[src/rtl/cache_struct_pkg.sv]
// Shared cache types: MESI states, trace request op codes, buffered request entry
// and field widths (overridable through TAG_BITS / NUM_OF_SETS_BITS / BYTE_OFFSET_BITS / COUNTER_BITS).
`ifndef TAG_BITS
`define TAG_BITS 12
`endif
`ifndef NUM_OF_SETS_BITS
`define NUM_OF_SETS_BITS 14
`endif
`ifndef BYTE_OFFSET_BITS
`define BYTE_OFFSET_BITS 6
`endif
`ifndef COUNTER_BITS
`define COUNTER_BITS 8
`endif

package cache_struct_pkg;

  localparam int TAG_BITS         = `TAG_BITS;
  localparam int NUM_OF_SETS_BITS = `NUM_OF_SETS_BITS;
  localparam int BYTE_OFFSET_BITS = `BYTE_OFFSET_BITS;
  localparam int COUNTER_BITS     = `COUNTER_BITS;

  typedef enum logic [1:0] {
    INVALID   = 2'd0,
    SHARED    = 2'd1,
    EXCLUSIVE = 2'd2,
    MODIFIED  = 2'd3
  } mesi_states_e;

  typedef enum logic [3:0] {
    RD_L1D   = 4'd0,
    WR_L1D   = 4'd1,
    RD_L1I   = 4'd2,
    SNP_RD   = 4'd3,
    SNP_WR   = 4'd4,
    SNP_RWIM = 4'd5,
    SNP_INV  = 4'd6,
    CLR_RST  = 4'd8,
    PRINT    = 4'd9
  } req_op_e;

  typedef struct packed {
    req_op_e                     op;
    logic [TAG_BITS-1:0]         tag;
    logic [NUM_OF_SETS_BITS-1:0] index;
    logic [BYTE_OFFSET_BITS-1:0] offset;
  } req_entry_st;

  // Codes 7 and 10-15 have no request meaning.
  function automatic logic is_legal_cmd(input logic [3:0] cmd);
    return (cmd <= 4'd6) || (cmd == 4'd8) || (cmd == 4'd9);
  endfunction

endpackage

[src/rtl/llc_req_fifo.sv]
// Request buffer: circular FIFO with a registered head entry that holds its
// last value while empty and updates one cycle after a push into an empty buffer.
module llc_req_fifo #(
  parameter int  DEPTH   = 4,
  parameter type entry_t = logic
) (
  input  logic   clk,
  input  logic   rst_n,
  input  logic   push,
  input  entry_t wr_data,
  input  logic   pop,
  output entry_t head,
  output logic   full,
  output logic   empty
);

  localparam int PTR_W = $clog2(DEPTH);
  localparam int CNT_W = $clog2(DEPTH + 1);

  entry_t             mem [DEPTH];
  entry_t             head_reg;
  logic [PTR_W-1:0]   wr_ptr_reg, rd_ptr_reg, rd_ptr_next;
  logic [CNT_W-1:0]   count_reg, count_next;
  logic               push_ok, pop_ok;

  assign full    = (count_reg == CNT_W'(DEPTH));
  assign empty   = (count_reg == '0);
  assign push_ok = push && !full;
  assign pop_ok  = pop && !empty;
  assign head    = head_reg;

  always_comb begin
    count_next  = count_reg;
    rd_ptr_next = rd_ptr_reg;
    if (push_ok && !pop_ok) count_next = count_reg + CNT_W'(1);
    if (!push_ok && pop_ok) count_next = count_reg - CNT_W'(1);
    if (pop_ok) rd_ptr_next = rd_ptr_reg + PTR_W'(1);
  end

  always_ff @(posedge clk) begin
    if (push_ok) mem[wr_ptr_reg] <= wr_data;
  end

  always_ff @(posedge clk or negedge rst_n) begin
    if (!rst_n) begin
      wr_ptr_reg <= '0;
      rd_ptr_reg <= '0;
      count_reg  <= '0;
      head_reg   <= '0;
    end else begin
      count_reg  <= count_next;
      rd_ptr_reg <= rd_ptr_next;
      if (push_ok) wr_ptr_reg <= wr_ptr_reg + PTR_W'(1);
      // The incoming entry becomes head when it lands on the next read slot.
      if (count_next != '0) begin
        if (push_ok && (wr_ptr_reg == rd_ptr_next)) head_reg <= wr_data;
        else                                       head_reg <= mem[rd_ptr_next];
      end
    end
  end

endmodule

[src/rtl/llc_req_decoder.sv]
// Trace command decoder: splits addresses, buffers decoded requests in order and
// flags illegal codes. Read/write statistics are built only with LLC_REQ_STATS_EN.
module llc_req_decoder
  import cache_struct_pkg::*;
#(
  parameter int FIFO_DEPTH = 4,
  parameter int ADDR_BITS  = 32
) (
  input  logic                         clk,
  input  logic                         rst_n,
  input  logic                         in_valid,
  output logic                         in_ready,
  input  logic [3:0]                   in_cmd,
  input  logic [ADDR_BITS-1:0]         in_addr,
  output logic                         out_valid,
  input  logic                         out_ready,
  output logic [3:0]                   out_op,
  output logic [`TAG_BITS-1:0]         out_tag,
  output logic [`NUM_OF_SETS_BITS-1:0] out_index,
  output logic [`BYTE_OFFSET_BITS-1:0] out_offset,
  output logic                         illegal_cmd,
  output logic [`COUNTER_BITS-1:0]     read_cnt,
  output logic [`COUNTER_BITS-1:0]     write_cnt
);

  localparam int IDX_LSB = BYTE_OFFSET_BITS;
  localparam int TAG_LSB = BYTE_OFFSET_BITS + NUM_OF_SETS_BITS;

  req_entry_st enq_entry, head;
  logic        fifo_full, fifo_empty;
  logic        accept, push, pop;
  logic        illegal_cmd_reg;

  assign in_ready  = !fifo_full;
  assign out_valid = !fifo_empty;
  assign accept    = in_valid && in_ready;
  assign push      = accept && is_legal_cmd(in_cmd);
  assign pop       = out_valid && out_ready;

  always_comb begin
    enq_entry        = '0;
    enq_entry.op     = req_op_e'(in_cmd);
    enq_entry.offset = in_addr[BYTE_OFFSET_BITS-1:0];
    enq_entry.index  = in_addr[IDX_LSB +: NUM_OF_SETS_BITS];
    enq_entry.tag    = in_addr[TAG_LSB +: TAG_BITS];
  end

  llc_req_fifo #(
    .DEPTH   (FIFO_DEPTH),
    .entry_t (req_entry_st)
  ) u_fifo (
    .clk     (clk),
    .rst_n   (rst_n),
    .push    (push),
    .wr_data (enq_entry),
    .pop     (pop),
    .head    (head),
    .full    (fifo_full),
    .empty   (fifo_empty)
  );

  assign out_op     = head.op;
  assign out_tag    = head.tag;
  assign out_index  = head.index;
  assign out_offset = head.offset;

  always_ff @(posedge clk or negedge rst_n) begin
    if (!rst_n) illegal_cmd_reg <= 1'b0;
    else        illegal_cmd_reg <= accept && !is_legal_cmd(in_cmd);
  end
  assign illegal_cmd = illegal_cmd_reg;

`ifdef LLC_REQ_STATS_EN
  localparam logic [COUNTER_BITS-1:0] CNT_MAX = '1;
  logic [COUNTER_BITS-1:0] read_cnt_reg, write_cnt_reg;

  // Counters saturate; CLR_RST clears both when it leaves the buffer.
  always_ff @(posedge clk or negedge rst_n) begin
    if (!rst_n) begin
      read_cnt_reg  <= '0;
      write_cnt_reg <= '0;
    end else if (pop) begin
      if (head.op == CLR_RST) begin
        read_cnt_reg  <= '0;
        write_cnt_reg <= '0;
      end else if ((head.op == RD_L1D) || (head.op == RD_L1I)) begin
        if (read_cnt_reg != CNT_MAX) read_cnt_reg <= read_cnt_reg + COUNTER_BITS'(1);
      end else if (head.op == WR_L1D) begin
        if (write_cnt_reg != CNT_MAX) write_cnt_reg <= write_cnt_reg + COUNTER_BITS'(1);
      end
    end
  end
  assign read_cnt  = read_cnt_reg;
  assign write_cnt = write_cnt_reg;
`else
  assign read_cnt  = '0;
  assign write_cnt = '0;
`endif

endmodule

[config.mk]
export PLATFORM = ihp-sg13g2
export DESIGN_NAME = llc_req_decoder
export DESIGN_NICKNAME = d
export VERILOG_FILES = /design/src/rtl/cache_struct_pkg.sv /design/src/rtl/llc_req_fifo.sv /design/src/rtl/llc_req_decoder.sv
export SDC_FILE = /design/constraint.sdc
export NUM_CORES = 1
export LEC_CHECK = 0
export BUFFER_PORTS_ARGS = -buffer_cell sg13g2_buf_2
export CAP_MARGIN = 30
export CORE_MARGIN = 17
export CORE_UTILIZATION = 45
export DETAILED_ROUTE_END_ITERATION = 8
export PLACE_DENSITY = 0.68
export SLEW_MARGIN = 20
export SYNTH_ARGS = -nofsm -noshare
export SYNTH_HDL_FRONTEND = slang
export SYNTH_HIERARCHICAL = 1
export SYNTH_SLANG_ARGS = --single-unit
[constraint.sdc]
create_clock -name clk -period 1.6 [get_ports clk]
set_input_delay 0.16 -clock clk [delete_from_list [all_inputs] [get_ports clk]]
set_output_delay 0.16 -clock clk [all_outputs]
set_load 0.01 [all_outputs]
After elaboration in Yosys (flattened, before gate mapping)
Memory sizes are Yosys's and may differ from the RTL's. A register that Yosys moved wholly into a read port is not among the register bits.
Index checks and enable logic that the tools add are counted.
{"block": "totals", "regBits": 8, "mem_bits_rw": 144, "input_bits": 40, "output_inout_bits": 55, "word_cells": 36, "n_memories": 1}
{"memory": "u_fifo.mem", "depth": 4, "word_bits": 36, "read_ports": 1, "rd_ports_with_merged_regs": 1, "write_ports": 1, "line": "llc_req_fifo.sv:20", "text": "entry_t mem [DEPTH];"}
{"block": "classes", "n_addsub": 4, "order_cmp": 1, "eq_ne": 3, "mux": 5, "reduce_logical": 18}
{"op": "4-bit == test (second input constant)", "count": 2}
{"op": "1-bit logical AND", "count": 8}
{"op": "1-bit logical NOT", "count": 6}
{"op": "3-bit 2-to-1 mux", "count": 2}
{"op": "2-bit by 1-bit adder with 2-bit output (second input constant)", "count": 2}
{"op": "4-bit by 3-bit <= comparator with 1-bit output (second input constant)", "count": 1}
{"op": "3-bit by 1-bit adder with 3-bit output (second input constant)", "count": 1}
{"op": "3-bit == test (second input constant)", "count": 1}
{"op": "3-bit logical NOT", "count": 1}
{"op": "3-bit nonzero test", "count": 1}
{"op": "3-bit by 1-bit subtractor with 3-bit output (second input constant)", "count": 1}
{"op": "1-bit logical OR", "count": 2}
{"op": "1-bit 2-to-1 mux", "count": 2}
{"op": "2-bit 2-to-1 mux", "count": 1}

Depth between registers and ports, before layout
Gate-level depths: netlist (run 1).
{"block": "logic_depth", "word_depth": 9, "depth_mapped": 14, "ltp_nobuf": 11}

Hierarchy
The synthesis (run 1) kept the hierarchy.
{"module": "llc_req_fifo", "n_inst": 1, "cells_per_inst": 943, "area_per_inst_um2": 17542.0, "seq_area_each_um2": 9160.9}
{"module": "llc_req_decoder", "n_inst": 1, "cells_per_inst": 26, "area_per_inst_um2": 243.1, "seq_area_each_um2": 49.0}

Worst setup path before layout (run 1)
OpenSTA, ideal clock, no wires.
{"block": "synth_path", "kind": "reg2reg", "from": "register u_fifo.count_reg[0]", "to": "register, netlist name u_fifo/head[0]", "arrival_time_ns": 1.500, "required_ns": 1.473, "path_slack_ns": -0.028, "stages_incl_launch_ff": 15, "cell_sequence": "dfrbpq_1 > buf_16 > or3_1 > buf_4 > inv_1 > nor2b_1 > buf_2 > and2_1 > and3_2 > or3_1 > a221oi_1 > buf_8 > buf_16 > a22oi_1 > o21ai_1"}
{"block": "synth_between", "elab_chain_len": 9, "elab_cells_between_ends": 19}
{"element": "start, declared", "line": "llc_req_fifo.sv:23", "text": "logic [CNT_W-1:0] count_reg, count_next;"}
{"element": "start signal, assigned", "line": "llc_req_fifo.sv:51", "text": "count_reg <= count_next;"}
{"element": "3-bit logical NOT *", "line": "llc_req_fifo.sv:27", "text": "assign empty = (count_reg == '0);"}
{"element": "via fifo_empty", "line": "llc_req_decoder.sv:30", "text": "logic fifo_full, fifo_empty;"}
{"element": "1-bit logical NOT *", "line": "llc_req_decoder.sv:35", "text": "assign out_valid = !fifo_empty;"}
{"element": "1-bit logical AND *", "line": "llc_req_decoder.sv:38", "text": "assign pop = out_valid && out_ready;"}
{"element": "via pop", "line": "llc_req_decoder.sv:31", "text": "logic accept, push, pop;"}
{"element": "1-bit logical AND *", "line": "llc_req_fifo.sv:29", "text": "assign pop_ok = pop && !empty;"}
{"element": "1-bit logical NOT", "line": "llc_req_fifo.sv:35", "text": "if (push_ok && !pop_ok) count_next = count_reg + CNT_W'(1);"}
{"element": "1-bit logical AND", "line": "llc_req_fifo.sv:35"}
{"element": "3-bit 2-to-1 mux", "line": "llc_req_fifo.sv:35"}
{"element": "3-bit 2-to-1 mux", "line": "llc_req_fifo.sv:36", "text": "if (!push_ok && pop_ok) count_next = count_reg - CNT_W'(1);"}
{"element": "3-bit nonzero test", "line": "llc_req_fifo.sv:55", "text": "if (count_next != '0) begin"}
The timed path passes the listed nets; every way through them passes the cells marked *.
A chain may end at the register's enable or synchronous reset.

Worst setup path in the final report (run 1)
{"block": "layout_path", "from": "input in_cmd[0]", "to": "register, netlist name u_fifo/head[35]"}
{"block": "layout_between", "elab_chain_len": 9, "elab_cells_between_ends": 13}
{"element": "start, declared", "line": "llc_req_decoder.sv:13", "text": "input logic [3:0] in_cmd,"}
{"element": "4-bit by 3-bit <= comparator with 1-bit output / 4-bit == test (equally long branches)", "line": "cache_struct_pkg.sv:51", "text": "return (cmd <= 4'd6) || (cmd == 4'd8) || (cmd == 4'd9);"}
{"element": "1-bit logical OR", "line": "cache_struct_pkg.sv:51"}
{"element": "1-bit logical OR *", "line": "cache_struct_pkg.sv:51"}
{"element": "1-bit logical AND *", "line": "llc_req_decoder.sv:37", "text": "assign push = accept && is_legal_cmd(in_cmd);"}
{"element": "via push", "line": "llc_req_decoder.sv:31"}
{"element": "1-bit logical AND *", "line": "llc_req_fifo.sv:28", "text": "assign push_ok = push && !full;"}
{"element": "1-bit logical AND / 1-bit logical NOT (equally long branches)", "line": "llc_req_fifo.sv:35, llc_req_fifo.sv:36"}
{"element": "3-bit 2-to-1 mux / 1-bit logical AND (equally long branches)", "line": "llc_req_fifo.sv:35, llc_req_fifo.sv:36"}
{"element": "3-bit 2-to-1 mux *", "line": "llc_req_fifo.sv:36"}
{"element": "3-bit nonzero test *", "line": "llc_req_fifo.sv:55"}
Marked as above.

==> results of run 1 <==
==> kinds of logic (layout without fill, tap and decap cells) <==
logic type                after synthesis  after routing
muxes                                 108            108
buffers and inverters                 187            403
xor gates and xnor gates                6              6
AOI/OAI and AO/OA                     301            301
other                                   2            160
DFF                                   188            188
and+or+nand+nor                       177            177
==> routing by layer <==
layer | track usage [%] | part of all wire (%)
Metal4 | 0.112 | 2.9
Metal3 | 14.0 | 44
Metal2 | 22.2 | 53
Metal5 | 0 | 0
==> worst min path at each step <==
stage	startpoint	endpoint	slack [ns]	depth (start not counted)
2_1_floorplan	in_valid	illegal_cmd	0.25	2
3_3_place_gp	u_fifo/count_reg[0]	u_fifo/count_reg[0]	0.29	1
3_5_place_dp	u_fifo/count_reg[0]	u_fifo/count_reg[0]	0.30	1
4_1_cts	in_addr[1]	u_fifo/mem[0][1]	0.003	3
5_1_grt	rst_n	u_fifo/head[10]	0.007	1
6_report	rst_n	u_fifo/head[7]	0.03	1
==> worst reg2reg max path, stage delays in order, from the launching register on <==
cell and delay [ns]:
dfrbpq_1 0.19, or3_1 0.12, inv_2 0.04, inv_1 0.04, and4_2 0.19, nand3_1 0.12, nor3_2 0.13, nand3b_1 0.10
a221oi_1 0.05, buf_2 0.13, buf_8 0.09, buf_8 0.07, a22oi_1 0.08, o21ai_1 0.06
==> timing repair <==
item	4_1_cts	5_1_grt
resized for setup	6	25
hold buffers	33	1
pin swaps	1	7
setup endpoints to repair	44	156
endpoints found under the hold margin	93	1
setup buffers	3	5
==> power by group through the flow <==
stage / clock (W) / sequential, W / combinational [W]
2_1_floorplan: 0 / 0.0103 / 0.00527
3_3_place_gp: 0 / 0.0106 / 0.00665
3_5_place_dp: 0 / 0.0107 / 0.00685
4_1_cts: 0.00449 / 0.0106 / 0.00697
5_1_grt: 0.00469 / 0.0108 / 0.00785
6_report: 0.00446 / 0.0106 / 0.00712
==> per-stage QoR <==
stage	cell area (um2)	hold slack, ns
finish	22000	0.0334
global route	22000	0.00704
CTS	21800	0.00334
detailed placement	19700	0.295
global placement	19700	0.288
floorplan	18900	0.246
==> cell type report <==
| class | instances | share of cell area, % |
|---|---|---|
| Sequential cell | 188 | 41.9 |
| Clock buffer | 49 | 6.85 |
| Multi-Input combinational cell | 592 | 31.2 |
| Clock inverter | 4 | 0.0991 |
| Timing Repair Buffer | 271 | 12.7 |
| Inverter | 79 | 1.98 |
| Tie cell | 160 | 5.29 |
==> layout by cell type, fill, tap and decap left out, types with 46 or more instances in the layout <==
cell type  instances
a221oi_1          74
buf_1             94
buf_2            119
buf_8             46
dfrbpq_1         186
inv_1             80
mux2_1           108
nor3_1            72
o21ai_1          147
tiehi            144
==> flow_metrics.tcl, run 1 <==
set metrics [dict create \
    critical_path.max_fanout 7 \
    dp.cells 1248 \
    violations "max-fanout violations" \
    fmax_mhz 649 \
    grt_antenna_before_repair 0 \
    muxShareOfSynthArea_pct 11.0 \
    final_util_pct 56.4 \
    r2r_setup_slack_ns 0.07 \
    num_rows 52 \
    yosys.area.top_type "dfrbpq_1" \
    setup_viol 0 \
    worst_path_max_delay_cell "dlygate4sd3_1" \
    end_kind "flip-flop" \
    instances_no_fill 1343 \
    syn_inst 969 \
    ff2ff_path_depth 13 \
    die-area_mm2 0.0542 \
    r2r-end "u_fifo/head[35]" \
    drv_fanout 1 \
    initial_core_util_pct 45.6 \
    hold_viol_final 0 \
    cap_violations 0 \
    ys_warn_count 4 \
    power_w 0.0222 \
    grt_overflow 0 \
    synth_comb_area_leader "compound AO/OA/AOI/OAI gates" \
    worstMarginPinSlew_ns 0.257 \
    dp_hpwl_um 27600 \
    syn_to_final_growth_pct 23.5 \
    cts_tree "done" \
    die_height_um 233 \
    nFillCells 2076 \
    arrival_ns 1.80 \
    ys_seq_area_share_pct 51.8 \
    final_antenna_net_count 0 \
    coreArea_mm2 0.0390 \
    drc 0 \
    clkPwrFrac_pct 20.1 \
    powerDensity_mw_per_mm2 1010 \
    vias_per_cell 6.06 \
    grt_max_degree 17 \
    power.net_switching_w 0.00630 \
    grt_pass1_wl_um 56600 \
    hp-class "in -> async" \
    fin_crit_sh_pct 96.4 \
    p_sw_share_pct 28.4 \
    reg2reg_from "u_fifo/count_reg[1]" \
    routedWlPerCell_um 27.2 \
    fp.dieW_um 233 \
    wl_metal4_um 1040 \
    antenna_cells 0 \
    synth_simple_gate_area_share_pct 8.80 \
    fin_skew_ns 0.00867 \
    synth_area_mm2 0.0178 \
    max_stage_delay_ns 0.37 \
    synthXorXnorAreaFrac_pct 0.490 \
    start_kind "input pin" \
    routed-wl-metal3_um 16200 \
    ys.flop_type "dfrbpq_1" \
    critPathKind "in -> reg" \
    clk_pin_slew_ns 0.03 \
    taps 0 \
    synth_compound_area_share_pct 18.1 \
    tns_ns 0 \
    fin_crit_ns 1.54 \
    cts.sinks 188 \
    setup.worst_path.start "in_cmd[0]" \
    wirelength_um 36600 \
    syn_avg_cell_area_um2 18.4 \
    path_depth 13 \
    register_area_mm2 0.00921 \
    gp_congestion 0.498 \
    setup_slack_ns 0.0581 \
    maxSlewHeadroom_pct 89.8 \
    routed-via-count 8140 \
    cts-root-buf "buf_8" \
    ys_top_cells_by_area "dfrbpq_1 52%, mux2_1 11%, o21ai_1 7.5%, a221oi_1 6.0%, nor3_1 3.7%" \
    multi_input_area_mm2 0.00685 \
    pin_count 95 \
    grt_pass1_vias 8373 \
    port-buffer-count 78 \
    h-tree-depth 5 \
    wirelength_metal2_um 19400 \
    worstPathCellList "dlygate4sd3_1 -> buf_2 -> nand3_1 -> and4_2 -> nand3_1 -> nor3_2 -> nand3b_1 -> a221oi_1 -> buf_2 -> buf_8 -> buf_8 -> a22oi_1 -> o21ai_1" \
    crit_path_end "u_fifo/head[35]" \
    status "complete, but fails checks" \
    critPathBufInv 5 \
    intPower_w 0.0159 \
    nNetsFinal 1381 \
    ir_drop_v 0.00912 \
    numCtsBuffers 49 \
    synth_top_area_share_pct 51.8 \
    seqPwrFrac_pct 47.8 \
    synth_seq_cells 188 \
    synthDistinctLibCells 32 \
    p_leak_nw 1210 \
    grt.total_usage_pct 8.86 \
    clk_latency_ns 0.38 \
    crit_family "buffers and inverters" \
    drive_above_1_share_pct 15.4 \
    critPathRequiredTime_ns 1.86 \
    drv_slew 0 \
    yosysMostFrequentCell "dfrbpq_1" \
    firstDrtPassIters 5 \
    largest_reg_flops 144 \
    drt_iter0_drc 634 \
    yosys-top-cells-count "188 x dfrbpq_1, 147 x o21ai_1, 108 x mux2_1" \
    cts_max_path_buffers 3 \
    power_frac_comb_pct 32.1 \
    pre_cts_ws_ns -0.144 \
]
(Power assumes the default switching activity.)
==> run 2, diff against run 1 <==
--- a/config.mk
+++ b/config.mk
@@ -5,12 +5,12 @@
 export SDC_FILE = /design/constraint.sdc
 export NUM_CORES = 1
 export LEC_CHECK = 0
-export BUFFER_PORTS_ARGS = -buffer_cell sg13g2_buf_2
 export CAP_MARGIN = 30
 export CORE_MARGIN = 17
 export CORE_UTILIZATION = 45
 export DETAILED_ROUTE_END_ITERATION = 8
-export PLACE_DENSITY = 0.68
+export DONT_BUFFER_PORTS = 1
+export PLACE_DENSITY = 0.65
 export SLEW_MARGIN = 20
 export SYNTH_ARGS = -nofsm -noshare
 export SYNTH_HDL_FRONTEND = slang
==> run 2 against run 1 <==
- the flow still finishes with violations (max-fanout violations)
- combinational power hardly changed
- clock power about the same
- routed wire length is 2.7% higher
- critical path depth decreased by 1
- sequential power about the same
- sequential share of layout area rose by 0.49 points
- maximum frequency rose by 0.62%
- hold slack gained 0.037 ns
- critical endpoint is now u_fifo/head[19]
==> flow_metrics.tcl, run 2 (same netlist as run 1, synthesis figures left out) <==
set metrics [dict create \
    clk_pin_slew_ns 0.03 \
    ir_drop_v 0.0149 \
    clk_latency_ns 0.37 \
    powerDensity_mw_per_mm2 1030 \
    routedWlPerCell_um 29.4 \
    hold_viol_final 0 \
    setup_viol 0 \
    arrival_ns 1.78 \
    syn_to_final_growth_pct 22.1 \
    drc 0 \
    fin_skew_ns 0.00479 \
    gp_congestion 0.474 \
    initial_core_util_pct 45.6 \
    cts-root-buf "buf_8" \
    die_height_um 233 \
    clkPwrFrac_pct 20.1 \
    pin_count 95 \
    instances_no_fill 1277 \
    drt_iter0_drc 569 \
    register_area_mm2 0.00922 \
    p_sw_share_pct 28.4 \
    die-area_mm2 0.0542 \
    layout_common_cells "185 x dfrbpq_1, 147 x o21ai_1, 144 x tiehi" \
    p_leak_nw 1230 \
    num_rows 52 \
    worstMarginPinSlew_ns 0.306 \
    multi_input_area_mm2 0.00685 \
    tns_ns 0 \
    nNetsFinal 1314 \
    h-tree-depth 5 \
    critPathKind "in -> reg" \
    cts.sinks 188 \
    final_util_pct 55.7 \
    intPower_w 0.0160 \
    layout_commonest_cell "dfrbpq_1" \
    start_kind "input pin" \
    coreArea_mm2 0.0390 \
    drive_above_1_share_pct 11.3 \
    rsz0062_at_grt "yes" \
    cts_tree "done" \
    fin_crit_ns 1.53 \
    seqPwrFrac_pct 48.0 \
    status "complete, but fails checks" \
    grt_overflow 0 \
    end_kind "flip-flop" \
    cts_max_path_buffers 3 \
    timing.hold.ws_ns 0.0702 \
    grt_max_degree 45 \
    grt_pass1_wl_um 57500 \
    drv_fanout 1 \
    largest_reg_flops 144 \
    fp.dieW_um 233 \
    grt_pass1_vias 8171 \
    wirelength_um 37600 \
    antenna_cells 0 \
    cap_violations 0 \
    power_frac_comb_pct 32.0 \
    final_antenna_net_count 0 \
    vias_per_cell 6.35 \
    taps 0 \
    routed-wl-metal3_um 16600 \
    fin_crit_sh_pct 95.8 \
    dp.cells 1171 \
    firstDrtPassIters 4 \
    wirelength_metal2_um 19900 \
    critPathRequiredTime_ns 1.85 \
    violations "max-fanout violations" \
    critical_path.max_fanout 8 \
    maxSlewHeadroom_pct 87.8 \
    grt.total_usage_pct 9.05 \
    routed-via-count 8105 \
    power.net_switching_w 0.00635 \
    hp-class "in -> reg" \
    dp_hpwl_um 27400 \
    grt_antenna_before_repair 0 \
    port-buffer-count 0 \
    wl_metal4_um 1170 \
    fmax_mhz 653 \
    numCtsBuffers 49 \
    nFillCells 2079 \
    drv_slew 0 \
]
## run 2: changes by cell type in the layout (fill, tap and decap cells not counted), moves of 2 or more
cell and delta:
buf_4 +3, buf_1 -5, dlygate4sd3_1 +3, buf_2 -85, buf_16 +2, buf_8 +15
## run 2: critical path: stages
cell and delay [ns]:
dlygate4sd3_1 0.47, nand3_1 0.09, and4_2 0.24, nand3_1 0.12, nor3_2 0.13, nand3b_1 0.10, a221oi_1 0.05, buf_2 0.11
buf_8 0.09, buf_8 0.08, a22oi_1 0.08, o21ai_1 0.06
## run 2: through the flow
stage,total power [W],cell area (um2),setup slack (ns)
after global placement,0.0173,19300,0.0704
final,0.0223,21700,0.0675
after CTS,0.0222,21500,0.00202
after global routing,0.0235,21700,-0.0221
after detailed placement,0.0176,19300,-0.0638
after floorplan,0.0156,18900,0.00138
## run 2: power groups by stage
stage / sequential (W) / combinational (W) / clock (W)
floorplan: 0.0103 / 0.00527 / 0
global placement: 0.0108 / 0.00656 / 0
detailed placement: 0.0108 / 0.00676 / 0
CTS: 0.0108 / 0.00691 / 0.00452
global route: 0.0109 / 0.00787 / 0.00474
finish: 0.0107 / 0.00715 / 0.00448
## run 2: layer usage
layer	vias up	global-route usage (%)	share of wire, %
Metal5	-	0	0
Metal2	3804	22.4	53
Metal1	4087	-	-
Metal4	0	0.0562	3.1
Metal3	214	14.5	44
## run 2: layout make-up
class                      instances  share of cell area, %
clock inverter                     4                  0.100
sequential                       188                   42.4
multi-input combinational        592                   31.5
clock buffer                      50                   6.96
inverter                          79                   2.01
tie                              160                   5.35
timing repair buffer             204                   11.6
## run 2: path summary, 6_finish.rpt
| check | endpoint | cells after the start | start | slack [ns] |
|---|---|---|---|---|
| worst min-delay path | illegal_cmd | 2 | in_cmd[2] | 0.07 |
| min in group asynchronous | u_fifo/head[28] | 2 | rst_n | 0.63 |
| worst max-delay path | u_fifo/head[19] | 12 | in_cmd[1] | 0.07 |
| worst min register to register | u_fifo/mem[0][25] | 2 | u_fifo/mem[0][25] | 0.32 |
| max in group asynchronous | u_fifo/head[30] | 3 | rst_n | 0.61 |
| worst max register to register | u_fifo/head[13] | 11 | u_fifo/count_reg[2] | 0.08 |
## run 2: what timing repair did
action	4_1_cts	5_1_grt
hold buffers	38	0
setup buffers	0	7
endpoints found under the setup margin	5	70
resized for setup	1	36
pin swaps	0	14
hold endpoints to repair	225	0
